<file path="src/rtl/divisor_restoring.sv">
// Unsigned restoring shift-and-subtract divider: one quotient bit per clock.
// Quotient, remainder and flags are held in registers until the next operation completes.
module divisor_restoring #(
    parameter int tamano = 8
) (
    input  logic              CLOCK,
    input  logic              RESET,
    input  logic              START,
    input  logic [tamano-1:0] A,
    input  logic [tamano-1:0] B,
    output logic [tamano-1:0] Q,
    output logic [tamano-1:0] R,
    output logic              END_DIV,
    output logic              DIV_BY_ZERO,
    output logic              BUSY
);

    localparam int CW = $clog2(tamano + 1);

    typedef enum logic [1:0] {
        IDLE = 2'd0,
        ITER = 2'd1,
        DONE = 2'd2
    } state_t;

    state_t            state_r;
    state_t            state_s;
    logic [tamano:0]   p_r;
    logic [tamano-1:0] d_r;
    logic [tamano-1:0] m_r;
    logic [CW-1:0]     cnt_r;

    logic [tamano+1:0] shifted_s;
    logic [tamano:0]   trial_s;
    logic              borrow_s;
    logic [tamano:0]   p_next_s;
    logic [tamano-1:0] d_next_s;
    logic              last_s;
    logic              start_ok_s;

    // Shift {P,D} left one place and trial-subtract the divisor from the partial remainder.
    always_comb begin
        shifted_s  = {p_r, d_r[tamano-1]};
        borrow_s   = (shifted_s < {2'b00, m_r});
        trial_s    = shifted_s[tamano:0] - {1'b0, m_r};
        p_next_s   = borrow_s ? shifted_s[tamano:0] : trial_s;
        d_next_s   = {d_r[tamano-2:0], ~borrow_s};
        last_s     = (cnt_r == CW'(tamano - 1));
        start_ok_s = (B != {tamano{1'b0}});
    end

    // State register.
    always_ff @(posedge CLOCK or negedge RESET) begin
        if (!RESET) begin
            state_r <= IDLE;
        end else begin
            state_r <= state_s;
        end
    end

    // Next-state logic: a zero divisor skips the iteration phase entirely.
    always_comb begin
        state_s = state_r;
        case (state_r)
            IDLE: begin
                if (START) begin
                    state_s = start_ok_s ? ITER : DONE;
                end else begin
                    state_s = IDLE;
                end
            end
            ITER: begin
                if (last_s) begin
                    state_s = DONE;
                end else begin
                    state_s = ITER;
                end
            end
            DONE:    state_s = IDLE;
            default: state_s = IDLE;
        endcase
    end

    // Datapath registers and held results.
    always_ff @(posedge CLOCK or negedge RESET) begin
        if (!RESET) begin
            p_r         <= {(tamano + 1){1'b0}};
            d_r         <= {tamano{1'b0}};
            m_r         <= {tamano{1'b0}};
            cnt_r       <= {CW{1'b0}};
            Q           <= {tamano{1'b0}};
            R           <= {tamano{1'b0}};
            DIV_BY_ZERO <= 1'b0;
        end else begin
            case (state_r)
                IDLE: begin
                    if (START && start_ok_s) begin
                        m_r   <= B;
                        d_r   <= A;
                        p_r   <= {(tamano + 1){1'b0}};
                        cnt_r <= {CW{1'b0}};
                    end else if (START) begin
                        Q           <= {tamano{1'b1}};
                        R           <= A;
                        DIV_BY_ZERO <= 1'b1;
                    end
                end
                ITER: begin
                    p_r   <= p_next_s;
                    d_r   <= d_next_s;
                    cnt_r <= cnt_r + CW'(1);
                    if (last_s) begin
                        Q           <= d_next_s;
                        R           <= p_next_s[tamano-1:0];
                        DIV_BY_ZERO <= 1'b0;
                    end
                end
                DONE: begin
                    cnt_r <= cnt_r;
                end
                default: begin
                    cnt_r <= {CW{1'b0}};
                end
            endcase
        end
    end

    // Status outputs registered from the next state so they line up with the state register.
    always_ff @(posedge CLOCK or negedge RESET) begin
        if (!RESET) begin
            END_DIV <= 1'b0;
            BUSY    <= 1'b0;
        end else begin
            END_DIV <= (state_s == DONE);
            BUSY    <= (state_s != IDLE);
        end
    end

endmodule

</file>
<file path="config.mk">
export PLATFORM = asap7
export DESIGN_NAME = divisor_restoring
export DESIGN_NICKNAME = d
export VERILOG_FILES = /design/src/rtl/divisor_restoring.sv
export SDC_FILE = /design/constraint.sdc
export NUM_CORES = 1
export LEC_CHECK = 0
export BUFFER_PORTS_ARGS = -buffer_cell BUFx2_ASAP7_75t_R
export CAP_MARGIN = 20
export CORE_UTILIZATION = 58
export CORNER = BC
export DETAILED_ROUTE_END_ITERATION = 10
export PLACE_DENSITY = 0.81
export SKIP_LAST_GASP = 1
export SLEW_MARGIN = 20
export SYNTH_ARGS = -nofsm -noshare
export SYNTH_HDL_FRONTEND = slang
export SYNTH_SLANG_ARGS = --single-unit
</file>
<file path="constraint.sdc">
# times in ps, capacitances in fF
create_clock -name CLOCK -period 354 [get_ports CLOCK]
set_input_delay 35.4 -clock CLOCK [delete_from_list [all_inputs] [get_ports CLOCK]]
set_output_delay 35.4 -clock CLOCK [all_outputs]
set_load 2 [all_outputs]
</file>
==> metrics.cfg, run 1 <==
[outcome]
status = completed

[finish]
multiInputGateArea_sq_um = 19.09
n_antenna_cell = 0
drive_gt1_share_pct = 28.45
regArea_sq_um = 18.57
syn_to_final_growth_pct = 15.82
nets = 381
fillers = 379

[power]
ir_worst_vdd_mv = 6.392
leakage_nw = 23.62
p_total_w = 0.001271
powerDensity_nw_per_um2 = 27000

[synthesis]
synthArstFlopShare_pct = 100.0
synthFlopType = DFFASRHQNx1
synth_cell_types = 38
synth.area.top_cells = DFFASRHQNx1 (46%), AO21x1 (5.6%), INVx1 (4.2%), NOR2x1 (4.1%), AOI22x1 (3.9%)
ys_ff_latch = 49
yosys.area.top_type = DFFASRHQNx1
synth_top_cell_area_share_pct = 45.70
synth.most_common_cell = DFFASRHQNx1
ys_top_cells_by_count = DFFASRHQNx1 (49), INVx1 (39), AO21x1 (26)
syn_inst = 279
syn_area_per_cell_sq_um = 0.1457
yosysSeqAreaShare_pct = 45.70
yosysWarningCount = 1
netlist_area_sq_um = 40.65

[sta]
tightest_slew_ps = 157.0
hold_viol = 0
fin_tns_setup_ps = 0
drv_slew = 0
rsz0062_at_grt = no
relSlewSlack_pct = 50.93
setup_viol = 0
fin_skew_ps = 4.693
min_period_ps = 288.8
max_freq_ghz = 3.462
period_share_pct = 81.59

[global_routing]
grt_max_degree = 50
grt_pass1_wl_um = 1178
grt_pass1_vias = 2516
grt_use_total_pct = 8.352
gr-total-overflow = 0

[die]
rows = 30
fp.dieH_um = 10.37
start_util_pct = 60.35
die_area_sq_um = 107.6
core_sq_um = 67.36
die_w_um = 10.37
ios = 38

[drt]
dr.first_iter.drc_count = 83
drt_wl_total_um = 712
drcViolationCount = 0
ant_nets = 0
vias = 2737
dr.pass1.iters = 4
via_per_inst = 6.486
routedWlPerCell_um = 1.687

[clocking]
postCtsSetupBuffers = 0
cts_buffer_depth = 2
clk_pin_slew_ps = 33
htreeDepth = 2
cts_made_buffers = 5
cts_tree = built
ctsResizeCount = 0
cts.sinks = 49
insertion_delay_ps = 43
clockRootBuffer = BUFx2
holdBufCountCts = 0

[setup_path]
r2r-end = R[0]$_DFFE_PN0P_
arrival_ps = 320
worstSetupStartpointType = register
crit_start = m_r[0]$_DFFE_PN0P_
endpoint = R[0]$_DFFE_PN0P_
cp.required_ps = 385
critPathMaxFanout = 14
rr_worst_depth = 10
worst_setup_path_end_kind = register
crit_type = register to register
rrSetupSlack_ps = 65
rr_startpoint = m_r[0]$_DFFE_PN0P_

[hold_path]
hp-class = primary input to register

[place]
dp.final_hpwl_um = 540
io_buffers = 37
gp_congestion = 0.5307

[run]
drv_cap = 0

cell usage in the layout (no fill, tap or decap), types with 9 or more instances in the layout:
master	n
AND2x2	11
AO21x1	26
AOI21x1	13
AOI22x1	11
BUFx2	43
DFFASRHQNx1	49
INVx1	39
NAND2x1	17
NOR2x1	19
OA211x2	12
OR3x1	9
TIEHIx1	49
power breakdown:
part | total, W | internal [W] | leakage [nW] | switching, W
Combinational | 0.000740 | 0.000362 | 17.2 | 0.000378
Clock | 0.000123 | 0.0000539 | 0.680 | 0.0000693
Sequential | 0.000408 | 0.000314 | 5.76 | 0.0000939
cell families (layout without fill, tap and decap cells):
kind of cell | Yosys count | after routing | share of synthesized area (%)
adders and majority gates | 3 | 3 | 1.148
buffers and inverters | 53 | 88 | 7.245
AOI/OAI and AO/OA | 85 | 85 | 23.85
xor gates and xnor gates | 13 | 13 | 5.273
and+or+nand+nor | 75 | 75 | 16.68
other | 1 | 49 | 0.1076
DFF | 49 | 49 | 45.70
sequential cells by signal (all words and copies together), names as in the netlist:
register / cells
BUSY: 1
DIV_BY_ZERO: 1
END_DIV: 1
Q: 8
R: 8
cnt_r: 4
d_r: 8
m_r: 8
p_r: 9
state_r: 1
per-layer routing:
layer	routed length [um]	up-vias	GRT usage (%)	part of all wire (%)
M5	19	0	2.437	2.7
M4	65	17	2.529	9.1
M2	275	1513	19.99	39
M6	0	0	0	0
M3	352	161	16.07	49
M1	-	1046	-	-
M7	0	-	0	0
layout make-up:
type	count	area share, %
multi-input combinational	176	40.54
timing repair buffer	38	5.884
clock inverter	1	0.2168
tap	60	3.716
inverter	42	3.995
sequential	49	39.45
clock buffer	7	1.641
tie	49	4.552
worst max-delay path: stages (launching register included):
cell and delay, ps:
DFFASRHQNx1 53, INVx1 12, AND2x2 17, FAx1 19, MAJx2 26, OA211x2 26
OR4x2 52, AND2x2 23, XNOR2x2 21, AO21x1 13, OA21x2 16
stage by stage:
step	cell area, sq um	hold WS (ps)	std cells	setup WS (ps)	util, %
final	47.08	2.445	422	65.16	69.89
after floorplan	42.75	18.50	327	90.82	-
after CTS	47.01	1.631	421	65.17	69.78
after global placement	46.13	38.33	413	72.70	68.48
after global routing	47.08	0.1535	422	57.17	69.89
after detailed placement	46.13	38.56	413	70.97	68.48
how the worst min path moves through the flow:
| stage | to | startpoint | cells after the start | slack, ps |
|---|---|---|---|---|
| after global routing | m_r[3]$_DFFE_PN0P_ | B[3] | 2 | 0.2 |
| after floorplan | BUSY$_DFF_PN0_ | RESET | 0 | 18 |
| after CTS | m_r[7]$_DFFE_PN0P_ | B[7] | 2 | 2 |
| after global placement | Q[4]$_DFFE_PN0P_ | Q[4]$_DFFE_PN0P_ | 1 | 38 |
| final | m_r[6]$_DFFE_PN0P_ | B[6] | 2 | 2 |
| after detailed placement | Q[2]$_DFFE_PN0P_ | Q[2]$_DFFE_PN0P_ | 1 | 39 |
(Power assumes the default switching activity.)
==> run 2, diff against run 1 <==
clock period = 290 ps   (was 354 ps; I/O delays follow)
==> run 2 against run 1 <==
Routed wire length rose by 2.8%. Die area did not move. Via count rose by 4.2%. Flip-flop and latch count did not move. Non-clock buffer count rose by 17. Sequential share of layout area fell by 0.97 points. Critical path type unchanged.
==> metrics.cfg, run 2 (synthesis gave the netlist of run 1 again) <==
[power]
powerDensity_nw_per_um2 = 32330
seqPwrFrac_pct = 31.3
p_total_w = 0.001560
clkPwrFrac_pct = 8.0
p_sw_w = 0.0006635
leakage_nw = 24.45
swShare_pct = 42.53
p_comb_share_pct = 60.7
internal_power_w = 0.0008965
ir_worst_vdd_mv = 6.362

[die]
die_area_sq_um = 107.6
core_sq_um = 67.36
ios = 38
rows = 30
die_w_um = 10.37
start_util_pct = 60.35
fp.dieH_um = 10.37

[global_routing]
grt_max_degree = 50
grt_pass1_vias = 2587
gr-total-overflow = 0
grt_use_total_pct = 8.757
grt_pass1_wl_um = 1231

[sta]
layout_setup_ws_ps = 9.525
period_share_pct = 96.72
rsz0062_at_grt = no
min_period_ps = 280.5
tightest_slew_ps = 172.1
relSlewSlack_pct = 46.22
fin_skew_ps = 4.950
fin_tns_setup_ps = 0
hold_viol = 0
max_freq_ghz = 3.565
setup_viol = 0
drv_slew = 0

[finish]
syn_to_final_growth_pct = 18.72
final_cell_mix = BUFx2 (52), DFFASRHQNx1 (49), TIEHIx1 (49)
largest_register_ffs = 9
final_core_util_pct = 71.65
n_antenna_cell = 0
final_common_cell = BUFx2
drive_gt1_share_pct = 31.66
fillers = 349
multiInputGateArea_sq_um = 19.09
regArea_sq_um = 18.57
regMostFlops = p_r
nets = 398

[drt]
drt_wl_total_um = 732
dr.pass1.iters = 4
via_per_inst = 6.497
drcViolationCount = 0
dr.first_iter.drc_count = 94
ant_nets = 0
routedWlPerCell_um = 1.667
vias = 2852

[hold_path]
whs_endpoint = R[1]$_DFFE_PN0P_
hold_depth = 3
hp-class = primary input to register
min_from = A[1]

[clocking]
ctsResizeCount = 0
cts_tree = built
insertion_delay_ps = 42
cts_buffer_depth = 2
cts.sinks = 49
postCtsSetupBuffers = 0
clockRootBuffer = BUFx2
htreeDepth = 2
clk_pin_slew_ps = 32
cts_made_buffers = 5

[setup_path]
cp.required_ps = 320
slowest_stage = OR4x2
crit_path_cell_trace = INVx1, AND2x2, FAx1, MAJx2, OA211x2, OR4x2, AND2x2, XNOR2x2, AO21x1, OA21x2
max_stage_delay_ps = 49
worst_setup_path_end_kind = register
worstSetupStartpointType = register
rr_startpoint = m_r[0]$_DFFE_PN0P_
r2r-end = R[0]$_DFFE_PN0P_
crit_type = register to register
cpMostUsedCell = AND2x2
critPathMaxFanout = 14
arrival_ps = 311
rrSetupSlack_ps = 10
rr_worst_depth = 10

[place]
io_buffers = 37
dp.final_hpwl_um = 560
gp_congestion = 0.5673
place_ws_ps = 11.52

[outcome]
status = completed

[run]
drv_cap = 0

## run 2: changes by cell type in the layout (fill, tap and decap cells not counted)
| cell | before | now |
|---|---|---|
| BUFx3 | 0 | 9 |
| INVx5 | 1 | 0 |
| BUFx2 | 43 | 52 |
| BUFx12 | 1 | 0 |
| INVx3 | 0 | 1 |
## run 2: layer usage
layer,routed length (um),global-route usage [%],vias up,part of all wire [%]
M3,363,17.24,178,50
M5,21,3.056,0,2.9
M4,73,2.194,22,10
M1,-,-,1078,-
M7,0,0,-,0
M2,274,20.43,1574,37
M6,0,0,0,0
## run 2: critical path, delay by kind of cell, from the launching register on
kind                     cells  cell delay, ps
AO/OA/AOI/OAI                3              55
XOR/XNOR                     1              21
adder cells (fa/ha/maj)      2              45
buffers and inverters        1              11
flip-flops                   1              47
AND/OR/NAND/NOR              3              89
## run 2: per-stage QoR
step	hold WS (ps)	instances	instance area [sq um]
final	1.726	439	48.26
after CTS	2.026	439	48.26
after floorplan	12.10	327	42.75
after global placement	38.31	422	46.92
after detailed placement	38.56	422	46.92
after global routing	0.3261	439	48.26
## run 2: how the worst max path moves through the flow
stage                        from                to  slack (ps)  cells after the start
3_5_place_dp   m_r[0]$_DFFE_PN0P_  R[0]$_DFFE_PN0P_          12                     10
3_3_place_gp   m_r[0]$_DFFE_PN0P_  R[0]$_DFFE_PN0P_          14                     10
4_1_cts        m_r[0]$_DFFE_PN0P_  R[0]$_DFFE_PN0P_           8                     10
6_report       m_r[0]$_DFFE_PN0P_  R[0]$_DFFE_PN0P_          10                     10
2_1_floorplan  m_r[0]$_DFFE_PN0P_  R[4]$_DFFE_PN0P_          27                     10
5_1_grt        m_r[0]$_DFFE_PN0P_  R[0]$_DFFE_PN0P_           2                     10
## run 2: power groups by stage
stage / logic (W) / clock network, W / registers [W]
floorplan: 0.000840 / 0 / 0.000489
global placement: 0.000933 / 0 / 0.000494
detailed placement: 0.000942 / 0 / 0.000495
CTS: 0.000947 / 0.000125 / 0.000488
global route: 0.000987 / 0.000132 / 0.000496
finish: 0.000947 / 0.000125 / 0.000488
## run 2: cell type report
class,instances,share of cell area (%)
clock buffer,7,1.269
clock inverter,1,0.1511
inverter,42,3.897
multi-input combinational,176,39.55
sequential,49,38.49
tap,60,3.625
tie,49,4.441
timing repair buffer,55,8.580
## run 2: repair_timing
| action | 4_1_cts | 5_1_grt |
|---|---|---|
| hold endpoints to repair | 9 | 0 |
| endpoints found under the setup margin | 0 | 1 |
| hold buffers | 9 | 0 |
==> run 3, diff against run 2 <==
ABC_AREA = 1   (was default)
CORE_UTILIZATION = 59   (was 58)
REMOVE_ABC_BUFFERS = 1   (was default)
==> run 3 against run 2 <==
Sequential share of layout area down 1.9 points. Global-route usage about the same. Via count up 3.1%. Largest power group unchanged. Critical endpoint is now R[7]$_DFFE_PN0P_. Register-to-register slack better by 27 ps. Clock-buffer cell count down 1. Routed wire length up 1.5%. Die area up 4.6%.
==> metrics.cfg, run 3 <==
[clocking]
cts_buffer_depth = 2
cts.sinks = 49
htreeDepth = 2
clockRootBuffer = BUFx2
cts_tree = built
clk_pin_slew_ps = 35
postCtsSetupBuffers = 0
holdBufCountCts = 0
cts_made_buffers = 5
insertion_delay_ps = 43
ctsResizeCount = 0

[sta]
min_period_ps = 253.5
relSlewSlack_pct = 51.09
period_share_pct = 87.41
hold_viol = 0
fin_skew_ps = 4.710
rsz0062_at_grt = no
layout_setup_ws_ps = 36.52
setup_viol = 0
whs_ps = 8.916
fin_tns_setup_ps = 0
max_freq_ghz = 3.945
drv_slew = 0
tightest_slew_ps = 156.5

[drt]
dr.pass1.iters = 4
m4_wirelength_um = 70
m2Wirelength_um = 265
dr.max_layer_used = M5
drcViolationCount = 0
dr.first_iter.drc_count = 55
ant_nets = 0
m3RoutedLength_um = 384
routedWlPerCell_um = 1.551
drt_wl_total_um = 743
via_per_inst = 6.138
vias = 2940

[power]
powerDensity_nw_per_um2 = 33250
leakage_nw = 25.13
ir_worst_vdd_mv = 8.511

[global_routing]
gr-total-overflow = 0
grt_pass1_wl_um = 1279
grt_pass1_vias = 2909
grt_use_total_pct = 8.749
grt_max_degree = 50

[finish]
syn_to_final_growth_pct = 15.97
regMostFlops = p_r
drive_gt1_share_pct = 23.74
final_cell_mix = INVx1 (60), NOR2x1 (57), DFFASRHQNx1 (49), TIEHIx1 (49), BUFx2 (42)
fillers = 373
n_antenna_cell = 0
nets = 436
final_common_cell = INVx1
largest_register_ffs = 9

[setup_path]
crit_type = register to register
endpoint = R[7]$_DFFE_PN0P_
r2r-end = R[7]$_DFFE_PN0P_
worst_setup_path_end_kind = register
rr_worst_depth = 11
worstSetupStartpointType = register
critPathMaxFanout = 9
cp.required_ps = 319
rrSetupSlack_ps = 37
rr_startpoint = d_r[7]$_DFFE_PN0P_
arrival_ps = 283
crit_start = d_r[7]$_DFFE_PN0P_

[synthesis]
synthFlopType = DFFASRHQNx1
synthArstFlopShare_pct = 100.0
synth_cell_types = 26
yosysSeqAreaShare_pct = 42.48
yosys.area.top_type = DFFASRHQNx1
ys_ff_latch = 49
yosysWarningCount = 1
syn_inst = 328
netlist_area_sq_um = 43.73
syn_area_per_cell_sq_um = 0.1333
synth_top_cell_area_share_pct = 42.48
ys_top_cells_by_count = INVx1 (60), NOR2x1 (57), DFFASRHQNx1 (49)
synth.area.top_cells = DFFASRHQNx1 (42%), NOR2x1 (11%), OAI21x1 (6.1%), INVx1 (6.0%), AND2x2 (5.4%)
synth.most_common_cell = INVx1

[die]
start_util_pct = 61.23
die_w_um = 10.61
die_area_sq_um = 112.5
ios = 38
rows = 31
fp.dieH_um = 10.61
core_sq_um = 71.41

[place]
dp.final_hpwl_um = 583.3
place_ws_ps = 43.15
io_buffers = 37
gp_congestion = 0.5772

[hold_path]
min_from = B[6]
hp-class = primary input to register

[run]
drv_cap = 0

[outcome]
status = completed

==> run 3: layout make-up <==
type / count / area [sq um] / share of cell area [%]
Multi-Input combinational cell: 204 / 21.36 / 42.12
Timing Repair Buffer: 43 / 3.222 / 6.354
Tap cell: 62 / 1.808 / 3.565
Inverter: 64 / 2.858 / 5.635
Clock buffer: 6 / 0.5395 / 1.064
Clock inverter: 2 / 0.2041 / 0.4025
Tie cell: 49 / 2.143 / 4.227
Sequential cell: 49 / 18.57 / 36.63
==> run 3: layer usage <==
layer,track usage (%),vias up
M7,0,-
M6,0,0
M3,18.64,166
M1,-,1138
M4,2.395,27
M2,19.15,1609
M5,2.378,0
==> run 3: power breakdown <==
part	switching, W	total (W)	internal (W)
combinational	0.000606	0.00106	0.000456
clock	0.0000893	0.000135	0.0000459
sequential	0.000108	0.000488	0.000381
total	0.000803	0.00169	0.000883
==> run 3: per-stage QoR <==
stage | instances | cell area, sq um | total power (W) | utilization (%)
finish | 479 | 50.71 | 0.001686 | 71.01
global route | 479 | 50.71 | 0.001752 | 71.01
CTS | 479 | 50.71 | 0.001690 | 71.01
detailed placement | 471 | 49.97 | 0.001558 | 69.97
global placement | 471 | 49.97 | 0.001544 | 69.97
floorplan | 366 | 44.94 | 0.001403 | -
==> run 3: worst min path at each step <==
stage / to / slack [ps] / cells after the start
floorplan: BUSY$_DFF_PN0_ / 12 / 0
global placement: p_r[8]$_DFFE_PN0P_ / 38 / 1
detailed placement: Q[4]$_DFFE_PN0P_ / 39 / 1
CTS: m_r[6]$_DFFE_PN0P_ / 8 / 4
global route: R[6]$_DFFE_PN0P_ / 8 / 4
finish: m_r[6]$_DFFE_PN0P_ / 9 / 4
==> run 3: worst max-delay path, stage by stage, from the launching register on <==
cell and delay, ps:
DFFASRHQNx1 58, INVx1 14, NOR2x1 15, FAx1 23, NAND3x1 26, AOI21x1 18, AOI21x1 14, BUFx3 21
INVx1 15, NOR2x1 11, OAI21x1 12, AOI21x1 11
==> run 3: cells by family (layout without fill, tap and decap cells) <==
logic type	count (synthesis)	after routing	synth area share, %
adder cells (fa/ha/maj)	2	2	0.7669
XOR/XNOR	13	13	4.768
flip-flops	49	49	42.48
other	1	49	0.1000
AND/OR/NAND/NOR	115	115	23.54
AO/OA/AOI/OAI	74	74	19.77
buffers and inverters	74	115	8.570
